The PDK used here is IHP SG13G2 with a modified .lib file: the timing, capacitance and power values were changed, while the .lef, .gds and wire RC files are unchanged. All results below are for the modified .lib, and differ from what the original PDK gives.

--- src/rtl/jtframe_sdram_arbiter_pkg.sv ---
// Shared types and constants for the SDRAM slot arbiter.
//   arb_state_t : sequencer state encoding (IDLE=0, ISSUE=1, WAIT=2)
//   WAIT_W      : width of the per-slot starvation counters
//   WDOG_W      : width of the transfer watchdog
//   MASK_READ   : byte mask driven for reads (no byte written)
package jtframe_sdram_arbiter_pkg;

    typedef enum logic [1:0] {
        ST_IDLE  = 2'd0,
        ST_ISSUE = 2'd1,
        ST_WAIT  = 2'd2
    } arb_state_t;

    localparam int         WAIT_W    = 8;
    localparam int         WDOG_W    = 10;
    localparam logic [1:0] MASK_READ = 2'b11;

endpackage

--- src/rtl/jtframe_sdram_arbiter_if.sv ---
// Bundle of the requester-side and controller-side signals of the arbiter.
//   master : the arbiter (drives grants, done pulses and SDRAM commands)
//   slave  : requesters plus SDRAM controller (drive requests, ack, data_rdy)
interface jtframe_sdram_arbiter_if #(
    parameter int N      = 4,
    parameter int SDRAMW = 22
);
    logic [N-1:0]        slot_req;
    logic [N-1:0]        slot_rnw;
    logic [N*SDRAMW-1:0] slot_addr;
    logic [N*16-1:0]     slot_din;
    logic [N*2-1:0]      slot_wrmask;
    logic [N-1:0]        slot_gnt;
    logic [N-1:0]        slot_done;
    logic [N-1:0]        slot_dst;
    logic                timeout_err;
    logic                sdram_ack;
    logic                sdram_rd;
    logic                sdram_wr;
    logic [SDRAMW-1:0]   sdram_addr;
    logic [15:0]         data_write;
    logic [1:0]          sdram_wrmask;
    logic                data_rdy;
    logic                data_dst;

    modport master (
        input  slot_req, slot_rnw, slot_addr, slot_din, slot_wrmask,
        input  sdram_ack, data_rdy, data_dst,
        output slot_gnt, slot_done, slot_dst, timeout_err,
        output sdram_rd, sdram_wr, sdram_addr, data_write, sdram_wrmask
    );

    modport slave (
        output slot_req, slot_rnw, slot_addr, slot_din, slot_wrmask,
        output sdram_ack, data_rdy, data_dst,
        input  slot_gnt, slot_done, slot_dst, timeout_err,
        input  sdram_rd, sdram_wr, sdram_addr, data_write, sdram_wrmask
    );
endinterface

--- src/rtl/jtframe_rr_pick.sv ---
// Round-robin picker: grants the first requesting slot after the one-hot
// 'last' position, wrapping around.
//   req  : request vector
//   last : one-hot position of the previous winner
//   gnt  : one-hot winner, or 0 when nothing requests
module jtframe_rr_pick #(
    parameter int N = 4
) (
    input  logic [N-1:0] req,
    input  logic [N-1:0] last,
    output logic [N-1:0] gnt
);

    always_comb begin
        int   lidx;
        logic found;
        gnt   = '0;
        lidx  = 0;
        found = 1'b0;
        for (int k = 0; k < N; k++)
            if (last[k]) lidx = k;
        for (int off = 1; off <= N; off++)
            for (int j = 0; j < N; j++)
                if (!found && j == (lidx + off) % N && req[j]) begin
                    gnt[j] = 1'b1;
                    found  = 1'b1;
                end
    end

endmodule

--- src/rtl/jtframe_sdram_arbiter.sv ---
// Shares one SDRAM controller port among N requesters. Slot 0 is preferred,
// slots 1..N-1 are served round-robin, and a slot that has waited STARVE
// cycles overrides slot 0. Each transfer is watchdogged from ack to data_rdy.
//   clk, rst : clock, asynchronous active-high reset
//   bus      : requester and controller signals (master modport)
//
// state | meaning
// IDLE  | no transfer; arbitrate any pending request
// ISSUE | command strobe high, waiting for sdram_ack
// WAIT  | command accepted, waiting for data_rdy or watchdog expiry
module jtframe_sdram_arbiter
    import jtframe_sdram_arbiter_pkg::*;
#(
    parameter int N       = 4,
    parameter int SDRAMW  = 22,
    parameter int STARVE  = 15,
    parameter int TIMEOUT = 255
) (
    input logic rst,
    input logic clk,
    jtframe_sdram_arbiter_if.master bus
);

    localparam logic [WAIT_W-1:0] STARVE_C  = WAIT_W'(STARVE);
    localparam logic [WDOG_W-1:0] TIMEOUT_C = WDOG_W'(TIMEOUT);
    localparam logic [N-1:0]      LAST_RST  = {1'b1, {(N-1){1'b0}}};

    arb_state_t        state;
    logic [N-1:0]      cand, starved, rr_req, pick_st, pick_rr, win, last;
    logic [WAIT_W-1:0] wait_cnt [1:N-1];
    logic [WDOG_W-1:0] wdog;
    logic              issue;
    logic              win_rnw;
    logic [SDRAMW-1:0] win_addr;
    logic [15:0]       win_din;
    logic [1:0]        win_mask;

    // The granted slot and the slot whose done is pulsing are excluded, so a
    // completing request is never immediately re-granted.
    assign cand   = bus.slot_req & ~bus.slot_gnt & ~bus.slot_done;
    assign rr_req = {cand[N-1:1], 1'b0};

    always_comb begin
        starved = '0;
        for (int k = 1; k < N; k++)
            starved[k] = cand[k] && (wait_cnt[k] >= STARVE_C);
    end

    jtframe_rr_pick #(.N(N)) u_pick_starved (.req(starved), .last(last), .gnt(pick_st));
    jtframe_rr_pick #(.N(N)) u_pick_normal  (.req(rr_req),  .last(last), .gnt(pick_rr));

    always_comb begin
        if (|starved)     win = pick_st;
        else if (cand[0]) win = {{(N-1){1'b0}}, 1'b1};
        else              win = pick_rr;
    end

    // Arbitration happens in IDLE and on the completing edge in WAIT, which
    // gives back-to-back issue without an IDLE bubble.
    assign issue = (|cand) && ((state == ST_IDLE) || (state == ST_WAIT && bus.data_rdy));

    always_comb begin
        win_rnw  = 1'b1;
        win_addr = '0;
        win_din  = '0;
        win_mask = MASK_READ;
        for (int k = 0; k < N; k++)
            if (win[k]) begin
                win_rnw  = bus.slot_rnw[k];
                win_addr = bus.slot_addr[k*SDRAMW +: SDRAMW];
                win_din  = bus.slot_din[k*16 +: 16];
                win_mask = bus.slot_wrmask[k*2 +: 2];
            end
    end

    assign bus.slot_dst = {N{bus.data_dst}} & bus.slot_gnt;

    always_ff @(posedge clk or posedge rst) begin
        if (rst) begin
            for (int k = 1; k < N; k++) wait_cnt[k] <= '0;
        end else begin
            for (int k = 1; k < N; k++) begin
                if (!bus.slot_req[k] || bus.slot_gnt[k] || (issue && win[k]))
                    wait_cnt[k] <= '0;
                else if (wait_cnt[k] < STARVE_C)
                    wait_cnt[k] <= wait_cnt[k] + WAIT_W'(1);
            end
        end
    end

    always_ff @(posedge clk or posedge rst) begin
        if (rst) begin
            state            <= ST_IDLE;
            bus.slot_gnt     <= '0;
            bus.slot_done    <= '0;
            bus.sdram_rd     <= 1'b0;
            bus.sdram_wr     <= 1'b0;
            bus.sdram_addr   <= '0;
            bus.data_write   <= '0;
            bus.sdram_wrmask <= MASK_READ;
            bus.timeout_err  <= 1'b0;
            wdog             <= '0;
            last             <= LAST_RST;
        end else begin
            bus.slot_done <= '0;
            case (state)
                ST_IDLE: ;
                ST_ISSUE: begin
                    // data_rdy together with ack is deliberately ignored here
                    if (bus.sdram_ack) begin
                        bus.sdram_rd <= 1'b0;
                        bus.sdram_wr <= 1'b0;
                        wdog         <= TIMEOUT_C;
                        state        <= ST_WAIT;
                    end
                end
                ST_WAIT: begin
                    if (bus.data_rdy) begin
                        bus.slot_done <= bus.slot_gnt;
                        bus.slot_gnt  <= '0;
                        state         <= ST_IDLE;
                    end else if (wdog <= WDOG_W'(1)) begin
                        bus.slot_done   <= bus.slot_gnt;
                        bus.slot_gnt    <= '0;
                        bus.timeout_err <= 1'b1;
                        wdog            <= '0;
                        state           <= ST_IDLE;
                    end else begin
                        wdog <= wdog - WDOG_W'(1);
                    end
                end
                default: state <= ST_IDLE;
            endcase
            // Overrides the IDLE/clear-grant assignments above when a new
            // winner is taken on this edge.
            if (issue) begin
                state            <= ST_ISSUE;
                bus.slot_gnt     <= win;
                bus.sdram_rd     <= win_rnw;
                bus.sdram_wr     <= ~win_rnw;
                bus.sdram_addr   <= win_addr;
                bus.data_write   <= win_din;
                bus.sdram_wrmask <= win_rnw ? MASK_READ : win_mask;
                if (|win[N-1:1]) last <= win;
            end
        end
    end

endmodule

--- src/flat_wrapper.sv ---
// flat-port wrapper written by rule: the top's interface ports become plain ports
module jtframe_sdram_arbiter_flat import jtframe_sdram_arbiter_pkg::*;
#(
    parameter int N       = 4,
    parameter int SDRAMW  = 22,
    parameter int STARVE  = 15,
    parameter int TIMEOUT = 255
)
  (rst, clk, bus_slot_req, bus_slot_rnw, bus_slot_addr, bus_slot_din, bus_slot_wrmask, bus_sdram_ack, bus_data_rdy, bus_data_dst, bus_slot_gnt, bus_slot_done, bus_slot_dst, bus_timeout_err, bus_sdram_rd, bus_sdram_wr, bus_sdram_addr, bus_data_write, bus_sdram_wrmask);
  jtframe_sdram_arbiter_if #(.N(N), .SDRAMW(SDRAMW)) bus_i ();
  input logic rst;
  input logic clk;
  input wire logic [$bits(bus_i.slot_req)-1:0] bus_slot_req;
  input wire logic [$bits(bus_i.slot_rnw)-1:0] bus_slot_rnw;
  input wire logic [$bits(bus_i.slot_addr)-1:0] bus_slot_addr;
  input wire logic [$bits(bus_i.slot_din)-1:0] bus_slot_din;
  input wire logic [$bits(bus_i.slot_wrmask)-1:0] bus_slot_wrmask;
  input wire logic [$bits(bus_i.sdram_ack)-1:0] bus_sdram_ack;
  input wire logic [$bits(bus_i.data_rdy)-1:0] bus_data_rdy;
  input wire logic [$bits(bus_i.data_dst)-1:0] bus_data_dst;
  output wire logic [$bits(bus_i.slot_gnt)-1:0] bus_slot_gnt;
  output wire logic [$bits(bus_i.slot_done)-1:0] bus_slot_done;
  output wire logic [$bits(bus_i.slot_dst)-1:0] bus_slot_dst;
  output wire logic [$bits(bus_i.timeout_err)-1:0] bus_timeout_err;
  output wire logic [$bits(bus_i.sdram_rd)-1:0] bus_sdram_rd;
  output wire logic [$bits(bus_i.sdram_wr)-1:0] bus_sdram_wr;
  output wire logic [$bits(bus_i.sdram_addr)-1:0] bus_sdram_addr;
  output wire logic [$bits(bus_i.data_write)-1:0] bus_data_write;
  output wire logic [$bits(bus_i.sdram_wrmask)-1:0] bus_sdram_wrmask;
  assign bus_i.slot_req = bus_slot_req;
  assign bus_i.slot_rnw = bus_slot_rnw;
  assign bus_i.slot_addr = bus_slot_addr;
  assign bus_i.slot_din = bus_slot_din;
  assign bus_i.slot_wrmask = bus_slot_wrmask;
  assign bus_i.sdram_ack = bus_sdram_ack;
  assign bus_i.data_rdy = bus_data_rdy;
  assign bus_i.data_dst = bus_data_dst;
  assign bus_slot_gnt = bus_i.slot_gnt;
  assign bus_slot_done = bus_i.slot_done;
  assign bus_slot_dst = bus_i.slot_dst;
  assign bus_timeout_err = bus_i.timeout_err;
  assign bus_sdram_rd = bus_i.sdram_rd;
  assign bus_sdram_wr = bus_i.sdram_wr;
  assign bus_sdram_addr = bus_i.sdram_addr;
  assign bus_data_write = bus_i.data_write;
  assign bus_sdram_wrmask = bus_i.sdram_wrmask;
  jtframe_sdram_arbiter #(.N(N), .SDRAMW(SDRAMW), .STARVE(STARVE), .TIMEOUT(TIMEOUT)) u_core (.rst(rst), .clk(clk), .bus(bus_i));
endmodule
--- config.mk ---
export PLATFORM = ihp-sg13g2
export DESIGN_NAME = jtframe_sdram_arbiter_flat
export DESIGN_NICKNAME = d
export VERILOG_FILES = /design/src/rtl/jtframe_sdram_arbiter_pkg.sv /design/src/rtl/jtframe_sdram_arbiter_if.sv /design/src/rtl/jtframe_rr_pick.sv /design/src/rtl/jtframe_sdram_arbiter.sv /design/src/flat_wrapper.sv
export SDC_FILE = /design/constraint.sdc
export NUM_CORES = 1
export LEC_CHECK = 0
export BUFFER_PORTS_ARGS = -buffer_cell sg13g2_buf_2
export CAP_MARGIN = 10
export CORE_MARGIN = 20
export CORE_UTILIZATION = 45
export CTS_BUF_LIST = sg13g2_buf_8
export CTS_CLUSTER_SIZE = 7
export DETAILED_ROUTE_END_ITERATION = 16
export LIB_FILES = /design/modified/sg13g2_stdcell_typ_1p20V_25C.lib
export PLACE_DENSITY = 0.82
export SYNTH_ARGS = -nofsm -noshare
export SYNTH_HDL_FRONTEND = slang
export SYNTH_SLANG_ARGS = --single-unit
--- constraint.sdc ---
create_clock -name clk -period 4.97 [get_ports clk]
set_clock_uncertainty 0.2 [all_clocks]
set_input_delay 0.994 -clock clk [delete_from_list [all_inputs] [get_ports clk]]
set_output_delay 0.994 -clock clk [all_outputs]
set_load 0.005 [all_outputs]
--- ihp-sg13g2_excerpts/config.mk ---
# Excerpt of ihp-sg13g2/config.mk
# A value set with ?= is a default, which the design's own settings replace.
export DONT_USE_CELLS += \
sg13g2_lgcp_1 \
sg13g2_sighold \
sg13g2_slgcp_1 \
sg13g2_dfrbp_2
export MIN_ROUTING_LAYER    ?= Metal2
export MAX_ROUTING_LAYER    ?= Metal5
--- ihp-sg13g2_excerpts/tech.lef ---
# Excerpt of ihp-sg13g2/lef/sg13g2_tech.lef
LAYER Metal1
  TYPE ROUTING ;
  DIRECTION HORIZONTAL ;
  PITCH 0.42 ;
  WIDTH 0.16 ;
END Metal1
LAYER Metal2
  TYPE ROUTING ;
  DIRECTION VERTICAL ;
  PITCH 0.48 ;
  WIDTH 0.20 ;
END Metal2
LAYER Metal3
  TYPE ROUTING ;
  DIRECTION HORIZONTAL ;
  PITCH 0.42 ;
  WIDTH 0.20 ;
END Metal3
LAYER Metal4
  TYPE ROUTING ;
  DIRECTION VERTICAL ;
  PITCH 0.48 ;
  WIDTH 0.20 ;
END Metal4
LAYER Metal5
  TYPE ROUTING ;
  DIRECTION HORIZONTAL ;
  PITCH 0.42 ;
  WIDTH 0.20 ;
END Metal5
# Excerpt of ihp-sg13g2/lef/sg13g2_stdcell.lef
SITE CoreSite
  CLASS CORE ;
  SIZE 0.48 BY 3.78 ;
END CoreSite
--- ihp-sg13g2_excerpts/setRC.tcl ---
# Excerpt of ihp-sg13g2/setRC.tcl
# kohm/um and pF/um, for estimates until the routed wires are extracted.
set_layer_rc -layer Metal2 -resistance 2.53519E-03 -capacitance 1.69121E-04
set_layer_rc -layer Metal3 -resistance 1.54329E-03 -capacitance 1.82832E-04
set_layer_rc -layer Metal4 -resistance 6.31424E-04 -capacitance 1.66454E-04
set_layer_rc -layer Metal5 -resistance 6.84051E-04 -capacitance 8.57431E-05
set_wire_rc -signal -resistance 2.07259E-03 -capacitance 1.73072E-04
set_wire_rc -clock -resistance 2.48603E-03 -capacitance 1.44812E-04
--- ihp-sg13g2_excerpts/modified/cells.lib ---
/* modified .lib (not the original values) */
/* Excerpt of the modified library that the flow read. It holds, for a selection of cell families,
   the type with the most total area after synthesis of run 1. Some cells of the worst setup path
   after layout of run 1 are included. Delay tables are given for some arcs of that path, cut to the
   rows and columns near its slews and loads. Of an arc's conditions, only those that set its delay
   on the path are kept. The other tables are samples, cut to their first index points. Other cells,
   attributes and tables are omitted. */
/* /design/modified/sg13g2_stdcell_typ_1p20V_25C.lib (modified) */
library (sg13g2_stdcell_typ_1p20V_25C) {
  delay_model : table_lookup;
  capacitive_load_unit (1,pf);
  leakage_power_unit : "1pW";
  time_unit : "1ns";
  voltage_unit : "1V";
  nom_voltage : 1.2;
  power_lut_template (POWER_7x7ds1) {
    variable_1 : input_transition_time;
    variable_2 : total_output_net_capacitance;
  }
  lu_table_template (TIMING_DELAY_7x7ds1) {
    variable_1 : input_net_transition;
    variable_2 : total_output_net_capacitance;
  }
  power_lut_template (passive_POWER_7x1ds1) {
    variable_1 : input_transition_time;
  }
  cell (sg13g2_a221oi_1) {
    area : 14.5152;
    pin (Y) {
      direction : "output";
      function : "!((A1*A2)+(B1*B2)+C1)";
      timing () {
        related_pin : "C1";
        timing_sense : negative_unate;
        timing_type : combinational;
        when : "(!A1 * !A2 * B1 * !B2)";
        cell_fall (TIMING_DELAY_7x7ds1) {
          index_1 ("0.0966, 0.174");
          index_2 ("0.001, 0.0234");
          values ( \
            "0.0582856, 0.142961", \
            "0.074, 0.183683" \
          );
        }
      }
    }
    pin (A1) {
      direction : "input";
      capacitance : 0.00255123;
    }
    pin (A2) {
      direction : "input";
      capacitance : 0.00258212;
    }
    pin (B1) {
      direction : "input";
      capacitance : 0.0025151;
    }
    pin (B2) {
      direction : "input";
      capacitance : 0.00259771;
    }
    pin (C1) {
      direction : "input";
      capacitance : 0.00245607;
    }
  }
  cell (sg13g2_a22oi_1) {
    area : 10.8486;
    cell_leakage_power : 127.756;
    pin (Y) {
      direction : "output";
      function : "!((A1*A2)+(B1*B2))";
      internal_power () {
        related_pin : "B2";
        rise_power (POWER_7x7ds1) {
          index_1 ("0.0186, 0.0966");
          index_2 ("0.001, 0.0234");
          values ( \
            "0.00225358, 0.00246638", \
            "0.00202296, 0.00226946" \
          );
        }
      }
    }
    pin (A1) {
      direction : "input";
      capacitance : 0.0026691;
    }
    pin (A2) {
      direction : "input";
      capacitance : 0.00266229;
    }
    pin (B1) {
      direction : "input";
      capacitance : 0.00261257;
    }
    pin (B2) {
      direction : "input";
      capacitance : 0.00259324;
    }
  }
  cell (sg13g2_and2_1) {
    area : 9.072;
    cell_leakage_power : 77.0616;
    pin (X) {
      direction : "output";
      function : "(A*B)";
      timing () {
        related_pin : "A";
        timing_sense : positive_unate;
        timing_type : combinational;
        cell_rise (TIMING_DELAY_7x7ds1) {
          index_1 ("0.0186, 0.0966, 0.174");
          index_2 ("0.001, 0.0234, 0.039");
          values ( \
            "0.0815459, 0.166151, 0.219906", \
            "0.121139, 0.206941, 0.260603", \
            "0.147122, 0.23394, 0.287879" \
          );
        }
      }
    }
    pin (A) {
      direction : "input";
      capacitance : 0.00205947;
    }
    pin (B) {
      direction : "input";
      capacitance : 0.00205426;
    }
  }
  cell (sg13g2_buf_1) {
    area : 7.2576;
    cell_leakage_power : 112.523;
    pin (X) {
      direction : "output";
      function : "A";
      timing () {
        related_pin : "A";
        timing_sense : positive_unate;
        timing_type : combinational;
        cell_rise (TIMING_DELAY_7x7ds1) {
          index_1 ("0.0966, 0.174, 0.3294");
          index_2 ("0.0234, 0.039");
          values ( \
            "0.132813, 0.171659", \
            "0.151993, 0.190765", \
            "0.180407, 0.219106" \
          );
        }
      }
    }
    pin (A) {
      direction : "input";
      capacitance : 0.00224076;
    }
  }
  cell (sg13g2_dfrbpq_1) {
    area : 48.9888;
    cell_leakage_power : 316.52;
    pin (Q) {
      direction : "output";
      function : "IQ";
      timing () {
        related_pin : "CLK";
        timing_sense : non_unate;
        timing_type : rising_edge;
        cell_rise (TIMING_DELAY_7x7ds1) {
          index_1 ("0.0186, 0.0966");
          index_2 ("0.001, 0.0234, 0.039");
          values ( \
            "0.134428, 0.190538, 0.22779", \
            "0.166739, 0.223344, 0.260695" \
          );
        }
      }
    }
    pin (CLK) {
      direction : "input";
      capacitance : 0.00307434;
      internal_power () {
        rise_power (passive_POWER_7x1ds1) {
          index_1 ("0.0186, 0.0966");
          values ( \
            "0.0122619, 0.0118332" \
          );
        }
      }
    }
    pin (D) {
      direction : "input";
      capacitance : 0.00157578;
    }
    pin (RESET_B) {
      direction : "input";
      capacitance : 0.00564619;
    }
    ff (IQ,IQN) {
      clear : "RESET_B'";
      clocked_on : "CLK";
      next_state : "D";
    }
  }
  cell (sg13g2_inv_1) {
    area : 5.4432;
    cell_leakage_power : 49.1425;
    pin (Y) {
      direction : "output";
      function : "!(A)";
      timing () {
        related_pin : "A";
        timing_sense : negative_unate;
        timing_type : combinational;
        cell_rise (TIMING_DELAY_7x7ds1) {
          index_1 ("0.0186, 0.0966, 0.174");
          index_2 ("0.001, 0.0234, 0.039");
          values ( \
            "0.0199478, 0.08235, 0.124293", \
            "0.0386384, 0.123558, 0.167172", \
            "0.0479755, 0.156199, 0.2049" \
          );
        }
      }
      internal_power () {
        related_pin : "A";
        rise_power (POWER_7x7ds1) {
          index_1 ("0.0186, 0.0966");
          index_2 ("0.001, 0.0234, 0.039");
          values ( \
            "0.00116914, 0.00150345, 0.00149885", \
            "0.0011688, 0.00131735, 0.00137638" \
          );
        }
      }
    }
    pin (A) {
      direction : "input";
      capacitance : 0.00243733;
    }
  }
  cell (sg13g2_nand2_1) {
    area : 7.2576;
    cell_leakage_power : 90.1826;
    pin (Y) {
      direction : "output";
      function : "!(A*B)";
    }
    pin (A) {
      direction : "input";
      capacitance : 0.00268391;
    }
    pin (B) {
      direction : "input";
      capacitance : 0.00276965;
    }
  }
  cell (sg13g2_nand2b_1) {
    area : 9.072;
    pin (Y) {
      direction : "output";
      function : "!(!A_N*B)";
      timing () {
        related_pin : "B";
        timing_sense : negative_unate;
        timing_type : combinational;
        cell_rise (TIMING_DELAY_7x7ds1) {
          index_1 ("0.0186, 0.0966");
          index_2 ("0.001, 0.0234");
          values ( \
            "0.0190944, 0.0660557", \
            "0.0382076, 0.0976944" \
          );
        }
      }
    }
    pin (A_N) {
      direction : "input";
      capacitance : 0.00208523;
    }
    pin (B) {
      direction : "input";
      capacitance : 0.00281359;
    }
  }
  cell (sg13g2_nor2_1) {
    area : 7.2576;
    cell_leakage_power : 79.6066;
    pin (Y) {
      direction : "output";
      function : "!(A+B)";
      timing () {
        related_pin : "B";
        timing_sense : negative_unate;
        timing_type : combinational;
        cell_fall (TIMING_DELAY_7x7ds1) {
          index_1 ("0.0186, 0.0966, 0.174");
          index_2 ("0.001, 0.0234");
          values ( \
            "0.0278621, 0.0936506", \
            "0.0548596, 0.152122", \
            "0.0692704, 0.195779" \
          );
        }
      }
    }
    pin (A) {
      direction : "input";
      capacitance : 0.00282783;
    }
    pin (B) {
      direction : "input";
      capacitance : 0.00271473;
    }
  }
  cell (sg13g2_o21ai_1) {
    area : 9.072;
    cell_leakage_power : 140.57;
    pin (Y) {
      direction : "output";
      function : "!((A1+A2)*B1)";
      timing () {
        related_pin : "A1";
        timing_sense : negative_unate;
        timing_type : combinational;
        cell_rise (TIMING_DELAY_7x7ds1) {
          index_1 ("0.0186, 0.0966, 0.174");
          index_2 ("0.001, 0.0234");
          values ( \
            "0.0521364, 0.174429", \
            "0.0743717, 0.199705", \
            "0.0888295, 0.221337" \
          );
        }
      }
    }
    pin (A1) {
      direction : "input";
      capacitance : 0.00259609;
    }
    pin (A2) {
      direction : "input";
      capacitance : 0.00257226;
    }
    pin (B1) {
      direction : "input";
      capacitance : 0.00247142;
    }
  }
  cell (sg13g2_or2_1) {
    area : 9.072;
    cell_leakage_power : 79.2775;
    pin (X) {
      direction : "output";
      function : "(A+B)";
    }
    pin (A) {
      direction : "input";
      capacitance : 0.00266625;
    }
    pin (B) {
      direction : "input";
      capacitance : 0.00248089;
    }
  }
  cell (sg13g2_or3_1) {
    area : 12.7008;
    pin (X) {
      direction : "output";
      function : "(A+B+C)";
      timing () {
        related_pin : "B";
        timing_sense : positive_unate;
        timing_type : combinational;
        cell_rise (TIMING_DELAY_7x7ds1) {
          index_1 ("0.3294, 0.6408");
          index_2 ("0.0234, 0.039");
          values ( \
            "0.309945, 0.367658", \
            "0.387969, 0.444667" \
          );
        }
      }
    }
    pin (A) {
      direction : "input";
      capacitance : 0.00280177;
    }
    pin (B) {
      direction : "input";
      capacitance : 0.00272984;
    }
    pin (C) {
      direction : "input";
      capacitance : 0.00259533;
    }
  }
}
# results with the modified .lib
; Use of the excerpt's cells after synthesis of run 1
[synth_cell_usage]
columns = lib_cell, count, area_um2
row1 = dfrbpq_1, 90, 4409.0
row2 = a22oi_1, 80, 867.9
row3 = a221oi_1, 43, 624.2
row4 = inv_1, 63, 342.9
row5 = o21ai_1, 30, 272.2
row6 = and2_1, 27, 244.9
row7 = nand2_1, 25, 181.4
row8 = buf_1, 21, 152.4
row9 = nand2b_1, 14, 127.0
row10 = nor2_1, 16, 116.1
row11 = or2_1, 5, 45.4
row12 = or3_1, 2, 25.4
row13 = types not in the excerpt (19), 107, 1213.8
row14 = all cells, 523, 8622.6

; Worst setup path after layout of run 1, arc by arc
; Loads are pin plus wire capacitance. Wire resistance can move a delay away from a plain table lookup.
[layout_path_start]
kind = input-to-reg
port_arrival_ns = 0.9940
[layout_arcs]
columns = lib_cell, arc, edge_in_out, input_wire_delay_ns, in_slew_ns, output_load_pF, cell_delay_ns
row1 = buf_2, A to X, fall to fall, 0.0000, 0.0001, 0.0031, 0.0491
row2 = nand2b_1, B to Y, fall to rise, 0.0000, 0.0160, 0.0202, 0.0582
row3 = nor2_1, B to Y, rise to fall, 0.0002, 0.0674, 0.0190, 0.1134
row4 = nor4_1, B to Y, fall to rise, 0.0002, 0.0947, 0.0146, 0.3788
row5 = or3_1, B to X, rise to rise, 0.0002, 0.3742, 0.0285, 0.3396
row6 = buf_1, A to X, rise to rise, 0.0001, 0.1631, 0.0379, 0.1850
row7 = buf_1, A to X, rise to rise, 0.0006, 0.1427, 0.0346, 0.1718
row8 = buf_1, A to X, rise to rise, 0.0007, 0.1307, 0.0262, 0.1480
row9 = a221oi_1, C1 to Y, rise to fall, 0.0004, 0.1007, 0.0081, 0.0864
row10 = a22oi_1, B1 to Y, fall to rise, 0.0001, 0.1180, 0.0036, 0.1273
[layout_path_end]
arrival_ns = 2.6543
required_time_ns = 4.8445
setup_slack_ns = 2.1902

# results with the modified .lib
==> flow_summary.json, run 1 <==
{
  "worst_pin_slew_ns": 0.374,
  "ant_nets": 0,
  "finalPower_mw": 2.91,
  "worst_slack_ns": 2.19,
  "fp.dieW_microns": 178,
  "grt_pass1_wl_microns": 37000,
  "fin_tns_setup_ns": 0,
  "wl_metal3_microns": 10600,
  "routedWlPerCell_microns": 31.3,
  "min_path_type": "flop to flop",
  "cts_tree": "built",
  "synth_nets": 696,
  "clock-sinks": 90,
  "grt_max_degree": 17,
  "syn_inst": 523,
  "ios": 228,
  "first_global_vias": 5163,
  "h-tree-depth": 4,
  "io_buffers": 227,
  "endpoint_kind": "flop",
  "final_nets": 959,
  "max_freq_mhz": 360,
  "hold_slack_ns": 0.0452,
  "dr.max_layer_used": "Metal5",
  "startpoint": "bus_slot_req[3]",
  "vias": 5184,
  "rsz0062_at_grt": "no",
  "yosysWarningCount": 1,
  "synth.distinct_cells": 31,
  "gr-usage-all-layers_pct": 10.4,
  "place_hpwl_microns": 20700,
  "p_leak_nw": 575,
  "ir_drop_mv": 3.76,
  "die_h_microns": 178,
  "violations": "fanout limit",
  "ys_seq_area_share_pct": 51.1,
  "cts_resized": 0,
  "gp_congestion": 0.640,
  "route.detailed.drc": 0,
  "final_cell_mix": "buf_2, dfrbpq_1, a22oi_1",
  "syn-cell-area_sq_um": 8630,
  "syn_avg_cell_area_sq_um": 16.5,
  "r2r-start": "u_core.wait_cnt[23]",
  "period_needed_ns": 2.78,
  "hold_viol_final": 0,
  "layout_commonest_cell": "buf_2",
  "firstDrtPassIters": 4,
  "worstSetupPathType": "input pin to flop",
  "yosys.area.top_type_share_pct": 51.1,
  "cts_buffer_depth": 2,
  "yosysTopAreaCell": "dfrbpq_1",
  "tap_cells": 0,
  "cp.arrival_ns": 2.65,
  "period_share_pct": 55.9,
  "hold_buffers": 0,
  "totalWireLength_microns": 24700,
  "drv_fanout": 1,
  "wl_metal2_microns": 12800,
  "yosys-top-cells-area": "dfrbpq_1, a22oi_1, a221oi_1",
  "cap_violations": 0,
  "cts_root_buffer": "buf_8",
  "antenna_found_initial": 0,
  "area_delta_synth_final_pct": 29.1,
  "clk_pin_slew_ns": 0.03,
  "min_from": "u_core.bus.sdram_wr",
  "pre_cts_slack_ns": 2.02,
  "cts_buffers": 17,
  "initialDrtViolationCount": 374,
  "dr_wl_metal4_microns": 1250,
  "cts_setup_buffers": 0,
  "gr-total-overflow": 0,
  "core_sq_um": 18300,
  "start_kind": "input pin",
  "synth_seq_cells": 90,
  "insertion_delay_ns": 0.20,
  "vias_per_cell": 6.56,
  "critical_path_required_ns": 4.84,
  "slew_headroom_pct": 85.1,
  "slew_violations": 0,
  "setup_viol": 0,
  "drive_gt1_share_pct": 32.3,
  "diodes": 0,
  "run_status": "finished, violations left",
  "rows": 35,
  "initial_core_util_pct": 47.2,
  "die-area_sq_um": 31800,
  "powerDensity_nw_per_um2": 261,
  "crit_fanout": 8
}
final cells by class:
| type | count | area [sq um] |
|---|---|---|
| Fill cell | 971 | 7150 |
| Sequential cell | 90 | 4410 |
| Clock buffer | 17 | 401 |
| Clock inverter | 6 | 32.7 |
| Timing Repair Buffer | 283 | 2470 |
| Multi-Input combinational cell | 331 | 3490 |
| Inverter | 63 | 343 |
state kept, by name, summed over array words and instances (netlist names):
signal,flops
u_core.bus.timeout_err,1
u_core.bus.slot_gnt,4
u_core.wdog,10
u_core.wait_cnt,24
u_core.bus.sdram_wrmask,2
u_core.bus.sdram_rd,1
u_core.bus.sdram_addr,22
u_core.bus.data_write,16
u_core.bus.slot_done,4
u_core.state,2
u_core.bus.sdram_wr,1
u_core.last,3
cells by family (layout without fill, tap and decap cells):
logic type / Yosys count / after routing / share of synthesized area, %
compound gates: 176 / 176 / 23.2
buf+inv: 102 / 369 / 8.46
flops: 90 / 90 / 51.1
simple gates: 155 / 155 / 17.3
routing by layer:
layer / up-vias / GRT usage, %
Metal4: 7 / 0.0573
Metal5: - / 0
Metal2: 2426 / 27.2
Metal1: 2525 / -
Metal3: 226 / 15.7
cells in the mapped netlist, drive strengths merged:
library cell / n
and4: 5
a21o: 5
nand3b: 2
dfrbpq: 90
nor4: 8
nand3: 18
or4: 1
or2: 6
nand4: 7
o21ai: 30
and2: 27
nor2: 18
nor3: 13
nand2b: 14
nand2: 25
or3: 2
inv: 63
a21oi: 18
a22oi: 80
buf: 39
nor2b: 6
and3: 3
a221oi: 43
final timing paths:
| path | slack [ns] | to | cells after the start |
|---|---|---|---|
| max in group asynchronous | 2.63 | u_core.bus.sdram_addr[4] | 7 |
| hold / removal | 0.05 | u_core.bus.sdram_wr | 2 |
| setup / recovery | 2.19 | u_core.bus.data_write[4] | 10 |
| min in group asynchronous | 0.89 | u_core.bus.data_write[6] | 2 |
| setup reg to reg | 2.60 | u_core.bus.sdram_addr[17] | 11 |
| hold reg to reg | 0.05 | u_core.bus.sdram_wr | 2 |
per-stage QoR:
step	utilization, %	instance area (sq um)	std cells
detailed placement	58.5	10700	767
global placement	58.5	10700	767
CTS	60.9	11100	790
finish	60.9	11100	790
floorplan	-	8630	523
global route	60.9	11100	790
power breakdown:
part | switching, mW | total [mW] | internal [mW]
Sequential | 0.0969 | 1.55 | 1.45
Clock | 0.192 | 0.502 | 0.310
Combinational | 0.471 | 0.860 | 0.388
critical path, cell delays in order:
cell	delay (ns)
buf_2	0.05
nand2b_1	0.06
nor2_1	0.11
nor4_1	0.38
or3_1	0.34
buf_1	0.19
buf_1	0.17
buf_1	0.15
a221oi_1	0.09
a22oi_1	0.13
Note: power is estimated with default switching activity, not from simulation.
==> run 2: changes to the inputs <==
- clock period: 4.97 -> 2.6 ns (I/O delays scaled with it)
# results with the modified .lib
==> flow_summary.json, run 2 (same netlist as run 1, synthesis figures left out) <==
{
  "finalNonFillerCells": 802,
  "ant_nets": 0,
  "hold_depth": 2,
  "first_global_vias": 5125,
  "wl_metal2_microns": 12700,
  "largest_registers": "u_core.wait_cnt x24, u_core.bus.sdram_addr x22, u_core.bus.data_write x16",
  "min_path_type": "flop to flop",
  "wl_metal3_microns": 10800,
  "grt_max_degree": 17,
  "cap_violations": 0,
  "critical_path_required_ns": 2.47,
  "max_stage_delay_ns": 0.37,
  "layout_commonest_cell": "buf_2",
  "tap_cells": 0,
  "metal3_usage_pct": 16.0,
  "cts_buffer_depth": 2,
  "worstPathCellList": "nor4_2 > o21ai_1 > nor4_1 > nand4_1 > o21ai_1 > buf_8 > buf_1 > a221oi_1 > a22oi_1",
  "initial_core_util_pct": 47.2,
  "initialDrtViolationCount": 433,
  "swShare_pct": 26.1,
  "antenna_found_initial": 0,
  "routedWlPerCell_microns": 30.9,
  "area_delta_synth_final_pct": 30.4,
  "max_freq_mhz": 441,
  "hold_viol_final": 0,
  "cts_root_buffer": "buf_8",
  "start_kind": "flop",
  "fin_area_sq_um": 11200,
  "final_util_pct": 61.5,
  "p_leak_nw": 568,
  "drive_gt1_share_pct": 32.3,
  "die-area_sq_um": 31800,
  "ff2ff_path_depth": 9,
  "clk_pin_slew_ns": 0.03,
  "fp.dieW_microns": 178,
  "path_delay_family": "simple AND/OR/NAND/NOR gates",
  "run_status": "finished, violations left",
  "grtUsagemetal2_pct": 26.5,
  "vias_per_cell": 6.43,
  "gr-usage-all-layers_pct": 10.4,
  "rows": 35,
  "hold_buffers": 0,
  "period_share_pct": 87.1,
  "clock_power_share_pct": 17.0,
  "ios": 228,
  "cpMostUsedCell": "o21ai_1",
  "cts_setup_buffers": 0,
  "vias": 5155,
  "slew_headroom_pct": 82.0,
  "grt_pass1_wl_microns": 36800,
  "drv_fanout": 1,
  "p_sw_mw": 1.47,
  "rsz0062_at_grt": "no",
  "finalPower_mw": 5.62,
  "setup_viol": 0,
  "grt_util_metal4_pct": 0.344,
  "fillers": 970,
  "cts_buffers": 17,
  "gr-total-overflow": 0,
  "dr_wl_metal4_microns": 1260,
  "largest_reg_flops": 24,
  "hold_slack_ns": 0.0401,
  "power_frac_seq_pct": 52.6,
  "io_buffers": 227,
  "regMostFlops": "u_core.wait_cnt",
  "h-tree-depth": 4,
  "worstSetupPathType": "flop to flop",
  "cp.arrival_ns": 2.13,
  "powerDensity_nw_per_um2": 499,
  "pre_cts_slack_ns": 0.234,
  "period_needed_ns": 2.27,
  "worst_slack_ns": 0.334,
  "place_inst": 779,
  "p_comb_share_pct": 30.4,
  "fin_tns_setup_ns": 0,
  "busiest_layer": "Metal2",
  "clock-sinks": 90,
  "crit_cells": 9,
  "endpoint_kind": "flop",
  "placed_cell_area_sq_um": 10800,
  "totalWireLength_microns": 24800,
  "place_hpwl_microns": 21000,
  "firstDrtPassIters": 4,
  "internal_power_mw": 4.15,
  "slowest_stage": "nor4_2",
  "cts_tree": "built",
  "worst_pin_slew_ns": 0.451,
  "core_sq_um": 18300,
  "crit_buf_inv": 2,
  "final_cell_mix": "buf_2, dfrbpq_1, a22oi_1",
  "gp_congestion": 0.644,
  "crit_fanout": 8,
  "cts_resized": 0,
  "diodes": 0,
  "route.detailed.drc": 0,
  "die_h_microns": 178,
  "final_nets": 971,
  "violations": "fanout limit",
  "slew_violations": 0,
  "ir_drop_mv": 10.7,
  "insertion_delay_ns": 0.20
}
## run 2: cell count changes in the layout (fill, tap and decap cells not counted), sizes merged
cell	before	now
buf	300	312
## run 2: power groups by stage
stage / sequential, mW / combinational (mW) / clock, mW
4_1_cts: 2.96 / 1.70 / 0.970
6_report: 2.95 / 1.71 / 0.955
3_5_place_dp: 2.97 / 1.70 / 0
5_1_grt: 2.99 / 1.89 / 1.02
3_3_place_gp: 2.95 / 1.62 / 0
2_1_floorplan: 2.93 / 0.940 / 0
## run 2: worst paths after layout
path | startpoint | to | slack [ns]
min reg2reg | u_core.wdog[8] | u_core.wdog[8] | 0.04
min in group asynchronous | rst | u_core.bus.data_write[6] | 0.41
min | u_core.wdog[8] | u_core.wdog[8] | 0.04
max in group asynchronous | rst | u_core.bus.data_write[2] | 1.20
max reg2reg | u_core.wait_cnt[23] | u_core.bus.data_write[4] | 0.33
max | u_core.wait_cnt[23] | u_core.bus.data_write[4] | 0.33
## run 2: cell type report
| class | instances | area, sq um | share of cell area (%) |
|---|---|---|---|
| clock buffer | 17 | 401 | 3.57 |
| clock inverter | 6 | 32.7 | 0.290 |
| inverter | 63 | 343 | 3.05 |
| multi-input combinational | 331 | 3490 | 31.0 |
| sequential | 90 | 4410 | 39.2 |
| timing repair buffer | 295 | 2570 | 22.9 |
## run 2: worst min-delay path, stage by stage, from the launching register on
cell and delay [ns]:
dfrbpq_1 0.16, nand2_1 0.03, o21ai_1 0.03
## run 2: routing by layer
layer	vias up	part of all wire, %
Metal4	5	5.1
Metal3	219	43
Metal1	2552	-
Metal2	2379	51
Metal5	-	0.10
==> run 3: changes to the inputs <==
--- a/config.mk
+++ b/config.mk
@@ -8,5 +8,4 @@
 export BUFFER_PORTS_ARGS = -buffer_cell sg13g2_buf_2
 export CAP_MARGIN = 10
-export CORE_MARGIN = 20
 export CORE_UTILIZATION = 45
 export CTS_BUF_LIST = sg13g2_buf_8
==> constraint.sdc (replaced) <==
create_clock -name clk -period 2.6 [get_ports clk]
set_clock_uncertainty 0.2 [all_clocks]
set_input_delay 0.52 -clock clk [delete_from_list [all_inputs] [get_ports clk]]
set_output_delay 0.52 -clock clk [all_outputs]
set_load 0.01 [all_outputs]
# results with the modified .lib
==> flow_summary.json, run 3 (same netlist as run 1, synthesis figures left out) <==
{
  "internal_power_mw": 4.13,
  "cts_root_buffer": "buf_8",
  "max_stage_delay_ns": 0.40,
  "cap_violations": 0,
  "clock-sinks": 90,
  "ir_drop_mv": 6.67,
  "core_sq_um": 18700,
  "die-area_sq_um": 30100,
  "totalWireLength_microns": 23400,
  "cts_setup_buffers": 0,
  "p_comb_share_pct": 30.4,
  "cts_tree": "built",
  "io_buffers": 227,
  "gr-usage-all-layers_pct": 10.3,
  "initial_core_util_pct": 46.0,
  "fp.dieW_microns": 173,
  "finalPower_mw": 5.62,
  "initialDrtViolationCount": 370,
  "violations": "fanout limit",
  "die_h_microns": 173,
  "cts_resized": 0,
  "gr-total-overflow": 0,
  "grt_max_degree": 17,
  "tap_cells": 0,
  "fin_area_sq_um": 11200,
  "cpMostUsedCell": "buf_1",
  "period_needed_ns": 2.24,
  "worstPathCellList": "buf_2 > nand2b_1 > nor2_1 > nor4_1 > or3_1 > buf_1 > buf_1 > buf_1 > a221oi_1 > a22oi_1",
  "clock_power_share_pct": 16.9,
  "power_frac_seq_pct": 52.7,
  "ios": 228,
  "period_share_pct": 86.1,
  "slew_violations": 0,
  "routedWlPerCell_microns": 29.4,
  "setup_viol": 0,
  "slew_headroom_pct": 83.9,
  "hold_depth": 2,
  "start_kind": "input pin",
  "hold_viol_final": 0,
  "clk_pin_slew_ns": 0.03,
  "vias": 5127,
  "path_delay_family": "simple AND/OR/NAND/NOR gates",
  "place_hpwl_microns": 19600,
  "gp_congestion": 0.630,
  "crit_cells": 10,
  "largest_reg_flops": 24,
  "final_nets": 965,
  "rsz0062_at_grt": "no",
  "critical_path_required_ns": 2.47,
  "vias_per_cell": 6.44,
  "run_status": "finished, violations left",
  "endpoint_kind": "flop",
  "cts_buffers": 17,
  "antenna_found_initial": 0,
  "cts_buffer_depth": 2,
  "placed_cell_area_sq_um": 10800,
  "swShare_pct": 26.5,
  "firstDrtPassIters": 4,
  "first_global_vias": 5187,
  "diodes": 0,
  "fin_tns_setup_ns": 0,
  "grt_pass1_wl_microns": 35800,
  "final_cell_mix": "buf_2, dfrbpq_1, a22oi_1",
  "slowest_stage": "nor4_1",
  "worst_pin_slew_ns": 0.403,
  "crit_buf_inv": 4,
  "crit_fanout": 8,
  "drv_fanout": 1,
  "layout_commonest_cell": "buf_2",
  "largest_registers": "u_core.wait_cnt x24, u_core.bus.sdram_addr x22, u_core.bus.data_write x16",
  "route.detailed.drc": 0,
  "area_delta_synth_final_pct": 29.7,
  "p_sw_mw": 1.49,
  "cp.arrival_ns": 2.11,
  "hold_slack_ns": 0.0443,
  "regMostFlops": "u_core.wait_cnt",
  "ant_nets": 0,
  "hold_buffers": 0,
  "p_leak_nw": 612,
  "rows": 36,
  "h-tree-depth": 4,
  "powerDensity_nw_per_um2": 502,
  "worstSetupPathType": "input pin to flop",
  "min_path_type": "flop to flop",
  "drive_gt1_share_pct": 32.4,
  "max_freq_mhz": 447,
  "insertion_delay_ns": 0.20,
  "ff2ff_path_depth": 9
}
[run 3: worst paths after layout]
kind                                      from                          to  slack, ns
setup / recovery               bus_slot_req[3]    u_core.bus.data_write[0]       0.36
hold / removal             u_core.bus.sdram_wr         u_core.bus.sdram_wr       0.04
setup reg to reg           u_core.wait_cnt[23]  u_core.bus.sdram_wrmask[1]       0.43
hold reg to reg            u_core.bus.sdram_wr         u_core.bus.sdram_wr       0.04
max in group asynchronous                  rst    u_core.bus.sdram_addr[7]       1.18
min in group asynchronous                  rst   u_core.bus.data_write[10]       0.52
[run 3: layout make-up]
cell class	count	area, sq um
Clock buffer	17	401
Clock inverter	6	32.7
Fill cell	983	7560
Inverter	63	343
Multi-Input combinational cell	331	3490
Sequential cell	90	4410
Timing Repair Buffer	289	2510
[run 3: tightest hold or removal path, delay by kind of cell, from the launching register on]
family	cells	cell delay [ns]
flip-flops	1	0.16
AO/OA/AOI/OAI	1	0.03
AND/OR/NAND/NOR	1	0.03
[run 3: power by group through the flow]
| stage | clock network, mW | registers (mW) | logic (mW) |
|---|---|---|---|
| 2_1_floorplan | 0 | 2.99 | 0.945 |
| 3_3_place_gp | 0 | 2.96 | 1.65 |
| 3_5_place_dp | 0 | 2.97 | 1.70 |
| 4_1_cts | 0.964 | 2.96 | 1.70 |
| 5_1_grt | 1.02 | 3.00 | 1.90 |
| 6_report | 0.951 | 2.96 | 1.71 |
[run 3: per-stage QoR]
| stage | setup slack (ns) | instances | utilization (%) |
|---|---|---|---|
| after floorplan | 0.0729 | 523 | - |
| after global placement | 0.385 | 773 | 57.4 |
| after detailed placement | 0.212 | 773 | 57.4 |
| after CTS | 0.406 | 796 | 59.7 |
| after global routing | 0.232 | 796 | 59.7 |
| final | 0.362 | 796 | 59.7 |
[run 3: per-layer routing]
metal   wire length, microns  up-vias  global-route usage [%]
Metal1                     -     2532                       -
Metal2                 12100     2404                    26.1
Metal3                 10300      191                    15.9
Metal4                  1020        0                   0.194
Metal5                     0        -                       0
